===== src/rtl/spi_pkg.sv =====
// Shared types and defaults for the SPI master/slave blocks.
package spi_pkg;

    typedef enum logic [2:0] {IDLE, SETUP, SHIFT, HOLD, GAP} spi_master_state_t;

    localparam int unsigned SPI_N           = 8;
    localparam int unsigned SPI_CLK_DIV     = 4;
    localparam logic [7:0]  SPI_SLAVE_REPLY = 8'h0A;

endpackage


===== src/rtl/spi_sck_gen.sv =====
// SCK half-period timer: half_tick every CLK_DIV enabled cycles; SCK toggles on
// half_tick while sck_en is high and is held low otherwise.
module spi_sck_gen
    import spi_pkg::*;
#(
    parameter int unsigned CLK_DIV = SPI_CLK_DIV
) (
    input  logic clk,
    input  logic reset,
    input  logic en,
    input  logic sck_en,
    output logic half_tick,
    output logic SCK
);

    localparam int unsigned CW = (CLK_DIV > 1) ? $clog2(CLK_DIV) : 1;

    logic [CW-1:0] cnt;

    assign half_tick = en && (cnt == CW'(CLK_DIV - 1));

    always_ff @(posedge clk or negedge reset) begin
        if (!reset) begin
            cnt <= '0;
            SCK <= 1'b0;
        end else if (!en) begin
            cnt <= '0;
            SCK <= 1'b0;
        end else begin
            cnt <= half_tick ? '0 : cnt + 1'b1;
            if (!sck_en)
                SCK <= 1'b0;
            else if (half_tick)
                SCK <= ~SCK;
        end
    end

endmodule


===== src/rtl/spi_master_arb.sv =====
// Arbitrated mode-0 SPI master shared by NREQ requesters.
// SPI_MASTER_ARB_RR_EN selects round-robin; otherwise fixed priority, req[0] highest.
module spi_master_arb
    import spi_pkg::*;
#(
    parameter int unsigned N       = SPI_N,
    parameter int unsigned NREQ    = 2,
    parameter int unsigned CLK_DIV = SPI_CLK_DIV
) (
    input  logic              clk,
    input  logic              reset,
    input  logic [NREQ-1:0]   req,
    input  logic [NREQ*N-1:0] tx_data,
    output logic [NREQ-1:0]   grant,
    output logic [NREQ-1:0]   done,
    output logic [N-1:0]      rx_data,
    output logic              busy,
    output logic              SCK,
    output logic              CS,
    output logic              MOSI,
    input  logic              MISO
);

    localparam int unsigned IW = $clog2(NREQ);
    localparam int unsigned BW = (N > 1) ? $clog2(N) : 1;

    if (CLK_DIV < 4) begin : g_clk_div_chk
        $error("spi_master_arb: CLK_DIV must be at least 4");
    end
    if (NREQ < 2 || NREQ > 8) begin : g_nreq_chk
        $error("spi_master_arb: NREQ must be in 2..8");
    end

    spi_master_state_t state, state_nx;

    logic [IW-1:0] start_idx, cand, win_idx;
    logic          win_vld;
    logic [N-1:0]  win_word;
    logic [N-1:0]  tx_sh, rx_sh;
    logic [BW-1:0] bit_cnt;
    logic          half_tick, gen_en, sck_en;
    logic          load, sample, shift, bit_dec, finish;

`ifdef SPI_MASTER_ARB_RR_EN
    logic [IW-1:0] rr_ptr;

    assign start_idx = rr_ptr;

    always_ff @(posedge clk or negedge reset) begin
        if (!reset)
            rr_ptr <= '0;
        else if (load)
            rr_ptr <= IW'((32'(win_idx) + 1) % NREQ);
    end
`else
    assign start_idx = '0;
`endif

    always_comb begin
        win_vld = 1'b0;
        win_idx = '0;
        cand    = '0;
        for (int unsigned i = 0; i < NREQ; i++) begin
            cand = IW'((32'(start_idx) + i) % NREQ);
            if (!win_vld && req[cand]) begin
                win_vld = 1'b1;
                win_idx = cand;
            end
        end
        win_word = tx_data[32'(win_idx) * N +: N];
    end

    assign gen_en = (state != IDLE);
    // SCK must stay low through the final low half of bit 0 even though ticks continue.
    assign sck_en = (state == SETUP) || ((state == SHIFT) && !(!SCK && bit_cnt == '0));
    assign busy   = (state != IDLE);
    assign MOSI   = tx_sh[N-1];

    spi_sck_gen #(
        .CLK_DIV (CLK_DIV)
    ) u_sck_gen (
        .clk       (clk),
        .reset     (reset),
        .en        (gen_en),
        .sck_en    (sck_en),
        .half_tick (half_tick),
        .SCK       (SCK)
    );

    always_ff @(posedge clk or negedge reset) begin
        if (!reset)
            state <= IDLE;
        else
            state <= state_nx;
    end

    always_comb begin
        state_nx = state;
        load     = 1'b0;
        sample   = 1'b0;
        shift    = 1'b0;
        bit_dec  = 1'b0;
        finish   = 1'b0;
        case (state)
            IDLE: begin
                if (win_vld) begin
                    load     = 1'b1;
                    state_nx = SETUP;
                end
            end
            SETUP: begin
                if (half_tick) begin
                    sample   = 1'b1;
                    state_nx = SHIFT;
                end
            end
            SHIFT: begin
                if (half_tick) begin
                    if (SCK)
                        shift = (bit_cnt != '0);
                    else if (bit_cnt == '0)
                        state_nx = HOLD;
                    else begin
                        sample  = 1'b1;
                        bit_dec = 1'b1;
                    end
                end
            end
            HOLD: begin
                if (half_tick) begin
                    finish   = 1'b1;
                    state_nx = GAP;
                end
            end
            GAP: begin
                if (half_tick)
                    state_nx = IDLE;
            end
            default: state_nx = IDLE;
        endcase
    end

    always_ff @(posedge clk or negedge reset) begin
        if (!reset) begin
            grant   <= '0;
            done    <= '0;
            rx_data <= '0;
            CS      <= 1'b1;
            tx_sh   <= '0;
            rx_sh   <= '0;
            bit_cnt <= '0;
        end else begin
            done <= '0;
            if (load) begin
                grant   <= NREQ'(1) << win_idx;
                CS      <= 1'b0;
                tx_sh   <= win_word;
                bit_cnt <= BW'(N - 1);
            end
            if (sample)
                rx_sh <= {rx_sh[N-2:0], MISO};
            if (bit_dec)
                bit_cnt <= bit_cnt - 1'b1;
            if (shift)
                tx_sh <= tx_sh << 1;
            if (finish) begin
                CS      <= 1'b1;
                rx_data <= rx_sh;
                done    <= grant;
                grant   <= '0;
                tx_sh   <= '0;
            end
        end
    end

endmodule


===== config.mk =====
export PLATFORM = asap7
export DESIGN_NAME = spi_master_arb
export DESIGN_NICKNAME = d
export VERILOG_FILES = /design/src/rtl/spi_pkg.sv /design/src/rtl/spi_sck_gen.sv /design/src/rtl/spi_master_arb.sv
export SDC_FILE = /design/constraint.sdc
export NUM_CORES = 1
export LEC_CHECK = 0
export BUFFER_PORTS_ARGS = -buffer_cell BUFx2_ASAP7_75t_R
export CAP_MARGIN = 5
export CORE_MARGIN = 1
export CORE_UTILIZATION = 52
export CORNER = TC
export CTS_BUF_LIST = BUFx16f_ASAP7_75t_R
export DETAILED_ROUTE_END_ITERATION = 10
export PLACE_DENSITY = 0.85
export SLEW_MARGIN = 10
export SYNTH_ARGS = -nofsm -noshare
export SYNTH_HDL_FRONTEND = slang
export SYNTH_HIERARCHICAL = 1
export SYNTH_MINIMUM_KEEP_SIZE = 0
export SYNTH_SLANG_ARGS = --single-unit

===== constraint.sdc =====
# times in ps, capacitances in fF
create_clock -name clk -period 576 [get_ports clk]
set_input_delay 57.6 -clock clk [delete_from_list [all_inputs] [get_ports clk]]
set_output_delay 57.6 -clock clk [all_outputs]
set_load 2 [all_outputs]

### Yosys cells after proc, flatten, opt, wreduce, memory -nomap -nowiden

Cells that the tools add are included.

* register bits after elaboration: 38
* logic and storage cells: 82
* bits of input ports: 21
* output and inout bits: 16

* multiplexer cells: 38
* shift operators: 2
* $add $sub $neg: 2
* reduce and logical (&&, ||, !) cells: 16
* bitwise operators: 1
* equality and inequality tests: 13

Operators by type and width (number)
* 3-bit 2-to-1 mux: 9
* 8-bit 2-to-1 mux: 3
* 1-bit 2-to-1 mux: 19
* 16-bit by 5-bit variable part select with 8-bit output: 1
* 3-bit one-hot mux with 5 select lines: 1
* 2-bit 2-to-1 mux: 5
* 2-bit by 1-bit inequality test with 1-bit output, second input constant: 5
* 3-bit nonzero test: 3
* 7-bit AND reduction: 1
* 3-bit by 2-bit equality test with 1-bit output, second input constant: 2
* 3-bit zero test: 2
* 1-bit logical AND: 4
* 2-bit inequality test, second input constant: 2
* 2-bit nonzero test: 2
* 3-bit by 1-bit equality test with 1-bit output, second input constant: 1
* 3-bit equality test, second input constant: 1
* 1-bit zero test: 3
* 3-bit inequality test, second input constant: 1
* 3-bit by 1-bit subtractor with 3-bit output, second input constant: 1
* 2-bit by 1-bit adder with 2-bit output, second input constant: 1
* 2-bit equality test, second input constant: 1
* 1-bit one-hot mux with 2 select lines: 1
* 1-bit by 1-bit left shift with 2-bit output, first input constant: 1
* 1-bit logical OR: 1
* 1-bit inverter: 1

### Logic depth before layout (Yosys ltp)

Gate-level depths: netlist of the first run.

* depth after elaboration: 9
* gate-level depth with buffers: 9
* gate-level depth less buffers: 7

### By module

The synthesis of the first run kept the hierarchy.

Modules (own cells, without submodules)
* spi_master_arb: area each 27.527 um2, instances 1, cells an instance 194
* spi_sck_gen: area each 2.114 um2, instances 1, cells an instance 14

### Worst setup path after synthesis of the first run

Ideal clock, no wire load.

* path kind: register to register
* from: reg state[1]
* to: reg tx_sh[5]
* cell stages (with the launch flop): 10
* slack: 233.1 ps
* clock period less this slack: 342.9 ps
* data arrival time: 334.2 ps
* buffers on the path: 2
* required time: 567.3 ps
* cells stage by stage: DFFASRHQNx1 BUFx2 AND3x1 INVx1 AND3x1 INVx1 OR5x2 BUFx6f AND4x1 OR3x1

* cells in the longest elaborated chain, start to end: 6

Ends and longest elaborated chain
* start: declaration: line spi_master_arb.sv:34 `spi_master_state_t state, state_nx;`
* start signal: assignment: line spi_master_arb.sv:94 `state <= state_nx;`
* 3-bit nonzero test *
* named net busy: line spi_master_arb.sv:17 `output logic busy,`
* 1-bit logical AND *: line spi_sck_gen.sv:20 `assign half_tick = en && (cnt == CW'(CLK_DIV - 1));`
* named net half_tick: line spi_master_arb.sv:41 `logic half_tick, gen_en, sck_en;`
* 1-bit 2-to-1 mux: line spi_master_arb.sv:118 `if (half_tick) begin`
* 1-bit 2-to-1 mux: line spi_master_arb.sv:104 `case (state)`
* 8-bit 2-to-1 mux: line spi_master_arb.sv:164 `if (shift)`
* 8-bit 2-to-1 mux: line spi_master_arb.sv:166 `if (finish) begin`
* end signal: assignment: line spi_master_arb.sv:157 `tx_sh <= win_word;`
* end signal: assignment: line spi_master_arb.sv:165 `tx_sh <= tx_sh << 1;`
* end: declaration: line spi_master_arb.sv:39 `logic [N-1:0] tx_sh, rx_sh;`

The timed path passes the listed nets; every way through them passes the cells marked *.
A chain may end at the register's enable or synchronous reset.

### Worst setup path after layout of the first run

* from: reg state[2]
* to: reg tx_sh[7]

* cells in the longest elaborated chain, start to end: 6

Ends and longest elaborated chain
* 3-bit nonzero test *: line spi_master_arb.sv:73 `assign gen_en = (state != IDLE);`
* 1-bit logical AND *: line spi_sck_gen.sv:20
* named net half_tick: line spi_master_arb.sv:41
* 1-bit 2-to-1 mux: line spi_master_arb.sv:118
* 1-bit 2-to-1 mux: line spi_master_arb.sv:104
* 8-bit 2-to-1 mux: line spi_master_arb.sv:164
* 8-bit 2-to-1 mux: line spi_master_arb.sv:166

Marks and branches as above.

==> impl_metrics.toml, run 1 <==
[logic_synthesis]
synth_most_common_cell = "DFFASRHQNx1"
yosys.area.top_type_share_pct = 48.60
synthesis.area_um2 = 29.64
yosys.area.top_type = "DFFASRHQNx1"
ys_seq_area_share_pct = 48.60
synth_warnings = 33
avgSynthCellArea_um2 = 0.1425
synth_common_cells = "38 x DFFASRHQNx1, 35 x INVx1, 19 x OA211x2, 16 x AO21x1, 12 x OA21x2"
synthArstFlopShare_pct = 100.0
synth-seq-cells = 38
synthFlopType = "DFFASRHQNx1"
ys_types = 31
synth_cells = 208
netlist_top_cells_area = "DFFASRHQNx1 49%, OA211x2 7.5%, INVx1 5.2%"

[floorplanning]
fp.dieW_um = 9.549
start_util_pct = 54.17
rows = 27
io_pins = 37
core_um2 = 54.72
die_h_um = 9.549
dieArea_um2 = 91.18

[final_layout]
multi_input_area_um2 = 12.67
seq_area_um2 = 14.41
drive_gt1_share_pct = 32.01
diodes = 0
syn2layout_area_growth_pct = 22.38
fin_nets = 298
nFillCells = 291

[placed_design]
place_congestion = 0.5503
dp_hpwl_um = 376.2
io_buffer_count = 36

[route]
dr_wl_m4_um = 42
post_drt_wl_per_cell_um = 1.575
dr.pass1.iters = 2
via_count = 2148
ant_nets = 0
drc = 0
wirelength_um = 523
via_per_inst = 6.470
wl_m2_um = 185
wl_m3_um = 262
drtIter0Drc = 97

[clock_network]
cts_tree = "done"
clk_latency_ps = 40
post_cts_resized = 0
htree_levels = 2
clockBufferDepth = 2
cts_root_buf = "BUFx16f"
cts_sinks = 38
cts_hold_buffers = 0
post-cts-setup-buffers = 0
cts_buffers = 5
cts.clk_slew.worst_paths_ps = 11

[setup_path]
cp_max_fo = 15
timing_worst_setup_path_type = "register to register"
cp.required_ps = 609
worstPathArrival_ps = 468
endpoint_kind = "register"
start_kind = "register"

[timing]
slew_viol_final = 0
tns_ps = 0
hold_ws_ps = 41.77
finalSetupViolations = 0
fin_crit_ps = 435.0
fmax_mhz = 2299
clock_skew_ps = 2.728
rsz0062_at_grt = "no"
worst_pin_slew_ps = 170.5
period_share_pct = 75.52
final_hold_viol_count = 0
max_slew_margin_pct = 46.72

[pwr]
p_switching_mw = 0.1340
power_frac_clock_pct = 24.2
p_leak_nw = 25.51
p_per_area_mw_per_mm2 = 10760
p_seq_share_pct = 37.2
comb_power_share_pct = 38.6
switching_share_pct = 34.33
p_int_mw = 0.2563
peakVddDrop_mv = 2.743

[grt]
grt_pass1_wl_um = 841
grt_use_total_pct = 7.273
grt_max_degree = 39
grt_overflow = 0
grt_pass1_vias = 1920

[flow_run]
drv_cap = 0

[status]
outcome = "completed"

[min_path]
hold_path_class = "input pin to asynchronous set/reset pin"
==> kinds of logic (layout without fill, tap and decap cells) <==
logic type,count (synthesis),after routing,synth area share [%]
xor gates and xnor gates,1,1,0.5411
other,2,38,0.2951
buffers and inverters,45,79,8.362
DFF,38,38,48.60
and+or+nand+nor,60,60,19.53
AOI/OAI and AO/OA,62,62,22.68
==> routing by layer <==
layer / part of all wire, % / vias to the layer above / global-route usage (%)
M3: 50 / 114 / 14.22
M4: 8.0 / 33 / 2.113
M6: 0 / 0 / 0
M2: 35 / 1189 / 15.95
M5: 6.1 / 0 / 3.455
M1: - / 812 / -
M7: 0 / - / 0
==> area by class of cell <==
class / count / area share (%)
multi-input combinational: 123 / 34.93
sequential: 38 / 39.71
tap: 54 / 4.341
clock inverter: 3 / 0.5627
inverter: 35 / 4.220
timing repair buffer: 36 / 7.235
clock buffer: 5 / 4.421
tie: 38 / 4.582
==> power by group through the flow <==
stage | Combinational [mW] | Sequential, mW | Clock (mW)
after floorplan | 0.131 | 0.138 | 0
after global placement | 0.148 | 0.146 | 0
after detailed placement | 0.150 | 0.146 | 0
after CTS | 0.151 | 0.145 | 0.0952
after global routing | 0.158 | 0.148 | 0.0971
final | 0.151 | 0.145 | 0.0943
==> flip-flops by register name, indices dropped and copies added, names as in the netlist <==
name and cells:
rx_data 8, rx_sh 8, tx_sh 8, bit_cnt 3, state 3, done 2, grant 2, u_sck_gen/cnt 2
CS 1, u_sck_gen/SCK 1
==> critical path, stage by stage (launching register included) <==
cell	delay, ps
DFFASRHQNx1	101
AND3x1	45
INVx1	31
AND3x1	59
INVx1	36
OR5x2	88
AND4x1	33
OR3x1	29
==> final timing paths <==
| path | start | to | slack [ps] | depth (start not counted) |
|---|---|---|---|---|
| worst max register to register | state[2] | tx_sh[7] | 141 | 7 |
| worst min-delay path | reset | rx_data[1] | 42 | 1 |
| min in group clk | req[0] | grant[0] | 53 | 2 |
| max in group asynchronous | reset | CS | 450 | 1 |
| worst max-delay path | state[2] | tx_sh[7] | 141 | 7 |
| worst min register to register | rx_sh[7] | rx_sh[7] | 60 | 1 |
==> cells in the final DEF, fill, tap and decap left out, types with 2 or more instances in the layout <==
cell and n:
DFFASRHQNx1 38, TIEHIx1 38, BUFx2 36, INVx1 35
OA211x2 19, AO21x1 16, OA21x2 12, OR3x1 11
NAND2x1 10, AND4x1 9, AND3x1 8, NOR2x1 7
AOI21x1 7, AND2x2 5, OAI21x1 5, BUFx16f 5
AND4x2 2, INVx3 2
==> metrics by stage <==
step / util, % / power (mW) / cells / setup slack (ps) / area [µm²]
floorplan: - / 0.2697 / 244 / 233.1 / 31.22
global placement: 62.99 / 0.2940 / 324 / 162.6 / 34.47
detailed placement: 62.99 / 0.2963 / 324 / 151.4 / 34.47
CTS: 66.29 / 0.3914 / 332 / 149.2 / 36.28
global route: 66.29 / 0.4030 / 332 / 134.8 / 36.28
finish: 66.29 / 0.3903 / 332 / 141.0 / 36.28
Power figures use the tool's default switching activity.
==> inputs of run 2 (changes only) <==
==> constraint.sdc (replaced) <==
# times in ps, capacitances in fF
create_clock -name clk -period 420 [get_ports clk]
set_input_delay 42 -clock clk [delete_from_list [all_inputs] [get_ports clk]]
set_output_delay 42 -clock clk [all_outputs]
set_load 2 [all_outputs]
==> impl_metrics.toml, run 2 (same netlist as run 1, synthesis figures left out) <==
[clock_network]
cts_hold_buffers = 0
cts_tree = "done"
clockBufferDepth = 2
cts_buffers = 5
cts_sinks = 38
cts.clk_slew.worst_paths_ps = 11
post-cts-setup-buffers = 0
post_cts_resized = 0
cts_root_buf = "BUFx16f"
htree_levels = 2
clk_latency_ps = 40

[min_path]
hold_path_class = "input pin to asynchronous set/reset pin"

[timing]
finalSetupViolations = 0
slew_viol_final = 0
fin_crit_ps = 377.9
rsz0062_at_grt = "no"
clock_skew_ps = 2.270
period_share_pct = 89.97
max_slew_margin_pct = 48.19
worst_pin_slew_ps = 165.8
fmax_mhz = 2646
final_hold_viol_count = 0
tns_ps = 0

[placed_design]
io_buffer_count = 36
place_congestion = 0.5460
dp.cells = 327
dp_hpwl_um = 398.1

[grt]
grt_use_total_pct = 7.716
grt_pass1_vias = 2065
grt_overflow = 0
grt_max_degree = 39
grt_pass1_wl_um = 894

[route]
drc = 0
wirelength_um = 527
via_per_inst = 6.313
post_drt_wl_per_cell_um = 1.573
ant_nets = 0
drtIter0Drc = 61
dr.pass1.iters = 3
via_count = 2115

[final_layout]
top_regs = "rx_data (8), rx_sh (8), tx_sh (8)"
seq_area_um2 = 14.41
mostFrequentLayoutCells = "38 x DFFASRHQNx1, 38 x TIEHIx1, 36 x BUFx2"
nFillCells = 301
diodes = 0
fin_nets = 301
drive_gt1_share_pct = 32.74
multi_input_area_um2 = 12.67
finalNonFillerCells = 335
syn2layout_area_growth_pct = 23.27

[floorplanning]
io_pins = 37
fp.dieW_um = 9.549
die_h_um = 9.549
core_um2 = 54.72
rows = 27
start_util_pct = 54.17
dieArea_um2 = 91.18

[setup_path]
endpoint_kind = "register"
cp.required_ps = 453
worstPathArrival_ps = 410
cp_max_fo = 15
cp_cell_sequence = "AND3x1 -> INVx1 -> AND3x1 -> INVx1 -> OR5x2 -> AND4x1 -> OR3x1"
start_kind = "register"
timing_worst_setup_path_type = "register to register"
slowest_delay_ps = 88
crit_slowest_cell = "OR5x2"

[pwr]
p_leak_nw = 25.94
p_per_area_mw_per_mm2 = 14800
p_total_mw = 0.5408
peakVddDrop_mv = 3.354

[flow_run]
drv_cap = 0

[status]
outcome = "completed"
run 2: changes by cell type in the layout (fill, tap and decap cells not counted), sizes merged:
| cell | previous run | this run |
|---|---|---|
| BUF | 41 | 44 |
run 2: worst paths after layout:
| kind | start | end | slack [ps] | cells after the start |
|---|---|---|---|---|
| max | state[1] | tx_sh[4] | 42 | 7 |
| min | reset | rx_data[0] | 31 | 1 |
| max reg2reg | state[1] | tx_sh[4] | 42 | 7 |
| min reg2reg | rx_sh[7] | rx_sh[7] | 60 | 1 |
| max in group asynchronous | reset | CS | 312 | 1 |
| min in group clk | req[0] | grant[0] | 33 | 2 |
run 2: area by class of cell:
| class | count | area share, % |
|---|---|---|
| inverters | 35 | 4.190 |
| flip-flops and latches | 38 | 39.43 |
| clock buffers | 5 | 4.389 |
| tie cells | 38 | 4.549 |
| repair buffers | 39 | 7.901 |
| clock inverters | 3 | 0.5587 |
| multi-input cells | 123 | 34.68 |
| well taps | 54 | 4.310 |
run 2: critical path: cells and delay by family (launching register included):
kind | cells | cell delay, ps
flip-flops | 1 | 60
AND/OR/NAND/NOR | 5 | 241
buffers and inverters | 2 | 67
run 2: through the flow:
step	cell area, µm²	util, %	hold slack, ps	setup WS, ps
final	36.54	66.77	31.01	42.13
after floorplan	31.22	-	15.33	77.13
after CTS	36.54	66.77	32.21	43.80
after detailed placement	34.73	63.47	60.86	49.96
after global placement	34.73	63.47	60.45	59.22
after global routing	36.54	66.77	33.52	30.57
run 2: report_power, final:
part	internal [mW]	switching (mW)
Sequential	0.161	0.0313
Clock	0.0845	0.0448
Combinational	0.109	0.110
run 2: layer usage:
| metal | wire, µm | track usage (%) |
|---|---|---|
| M7 | 0 | 0 |
| M2 | 182 | 15.92 |
| M5 | 30 | 3.503 |
| M3 | 269 | 16.02 |
| M4 | 44 | 2.297 |
| M6 | 0 | 0 |
==> inputs of run 3 (changes only) <==
--- a/config.mk
+++ b/config.mk
@@ -7,6 +7,7 @@
 export LEC_CHECK = 0
 export BUFFER_PORTS_ARGS = -buffer_cell BUFx2_ASAP7_75t_R
 export CAP_MARGIN = 5
+export CORE_ASPECT_RATIO = 1.4
 export CORE_MARGIN = 1
 export CORE_UTILIZATION = 52
 export CORNER = TC
==> impl_metrics.toml, run 3 (same netlist as run 1, synthesis figures left out) <==
[clock_network]
cts.clk_slew.worst_paths_ps = 11
cts_tree = "done"
htree_levels = 2
cts_buffers = 5
clockBufferDepth = 2
cts_sinks = 38
cts_hold_buffers = 0
post_cts_resized = 0
clk_latency_ps = 40
cts_root_buf = "BUFx16f"
post-cts-setup-buffers = 0

[setup_path]
slowest_delay_ps = 85
ff2ff_setup_slack_ps = 55
worstPathArrival_ps = 397
cp_max_fo = 15
cpLargestDelayFamily = "simple AND/OR/NAND/NOR gates"
worstRegToRegCells = 7
timing_worst_setup_path_type = "register to register"
regToRegEndpoint = "tx_sh[6]"
endpoint_kind = "register"
start_kind = "register"
cp_cell_sequence = "AND3x1 -> INVx1 -> AND3x1 -> INVx1 -> OR5x2 -> AND4x1 -> OR3x1"
cp.required_ps = 453
reg2reg_from = "state[1]"
crit_slowest_cell = "DFFASRHQNx1"
path_buf_inv = 2

[placed_design]
dp.cells = 338
io_buffer_count = 36
dp_hpwl_um = 394.7
place_congestion = 0.5175

[pwr]
p_int_mw = 0.3541
p_leak_nw = 26.20
power_frac_clock_pct = 24.0
switching_share_pct = 34.43
p_switching_mw = 0.1860
p_per_area_mw_per_mm2 = 14630
comb_power_share_pct = 39.8
peakVddDrop_mv = 4.181
p_seq_share_pct = 36.2

[timing]
max_slew_margin_pct = 47.81
fin_crit_ps = 364.7
finalSetupViolations = 0
worst_pin_slew_ps = 167.0
rsz0062_at_grt = "no"
tns_ps = 0
slew_viol_final = 0
period_share_pct = 86.84
hold_ws_ps = 31.96
fmax_mhz = 2742
clock_skew_ps = 2.336
final_hold_viol_count = 0

[final_layout]
diodes = 0
drive_gt1_share_pct = 32.98
top_regs = "rx_data (8), rx_sh (8), tx_sh (8)"
syn2layout_area_growth_pct = 24.55
fin_nets = 302
finalNonFillerCells = 346
mostFrequentLayoutCells = "38 x DFFASRHQNx1, 38 x TIEHIx1, 36 x BUFx2"

[floorplanning]
core_um2 = 54.59
fp.dieW_um = 8.380
start_util_pct = 54.30
rows = 32
io_pins = 37
dieArea_um2 = 91.61
die_h_um = 10.93

[status]
outcome = "completed"

[grt]
grt_max_degree = 39
grt_pass1_vias = 2025
grt_overflow = 0
grt_use_total_pct = 7.584
grt_pass1_wl_um = 890

[route]
drc = 0
wirelength_um = 531
via_count = 2074
drtIter0Drc = 51
via_per_inst = 5.994
dr.pass1.iters = 4
ant_nets = 0
post_drt_wl_per_cell_um = 1.535

[min_path]
hold_path_class = "input pin to asynchronous set/reset pin"

[flow_run]
drv_cap = 0
-- run 3: changes by cell type in the layout (fill, tap and decap cells not counted) --
cell   delta
BUFx3     +1
-- run 3: layer usage --
metal,up-vias,track usage (%),routed length [µm]
M5,0,3.552,30
M6,0,0,0
M3,99,15.62,280
M4,25,2.640,45
M2,1130,15.38,175
M1,820,-,-
M7,-,0,0
-- run 3: stage by stage --
stage | cell area [µm²] | total power, mW | setup WS (ps) | util [%]
after floorplan | 31.22 | 0.3699 | 77.13 | -
after global placement | 35.11 | 0.4067 | 69.13 | 64.32
after detailed placement | 35.11 | 0.4116 | 60.54 | 64.32
after CTS | 36.92 | 0.5408 | 58.14 | 67.63
after global routing | 36.92 | 0.5574 | 44.69 | 67.63
final | 36.92 | 0.5401 | 55.26 | 67.63
-- run 3: power by group through the flow --
stage / registers (mW) / clock network, mW / logic, mW
floorplan: 0.190 / 0 / 0.180
global placement: 0.195 / 0 / 0.211
CTS: 0.195 / 0.130 / 0.215
finish: 0.195 / 0.130 / 0.215
detailed placement: 0.197 / 0 / 0.215
global route: 0.198 / 0.133 / 0.226
-- run 3: worst max path at each step --
| stage | start | endpoint | slack, ps | cells past startpoint |
|---|---|---|---|---|
| global placement | state[1] | tx_sh[7] | 69 | 7 |
| detailed placement | state[1] | tx_sh[6] | 61 | 7 |
| CTS | state[1] | tx_sh[6] | 58 | 7 |
| global route | state[1] | tx_sh[6] | 45 | 7 |
| floorplan | state[1] | tx_sh[5] | 77 | 9 |
| finish | state[1] | tx_sh[6] | 55 | 7 |
-- run 3: area by class of cell --
| cell class | instances | area (µm²) |
|---|---|---|
| clock buffer | 5 | 1.604 |
| clock inverter | 3 | 0.2041 |
| fill | 290 | 17.67 |
| inverter | 35 | 1.531 |
| multi-input combinational | 123 | 12.67 |
| sequential | 38 | 14.41 |
| tap | 64 | 1.866 |
| tie | 38 | 1.662 |
| timing repair buffer | 40 | 2.974 |
-- run 3: worst reg2reg max path: stages, from the launching register on --
cell         delay, ps
DFFASRHQNx1         85
AND3x1              38
INVx1               31
AND3x1              35
INVx1               20
OR5x2               84
AND4x1              35
OR3x1               29
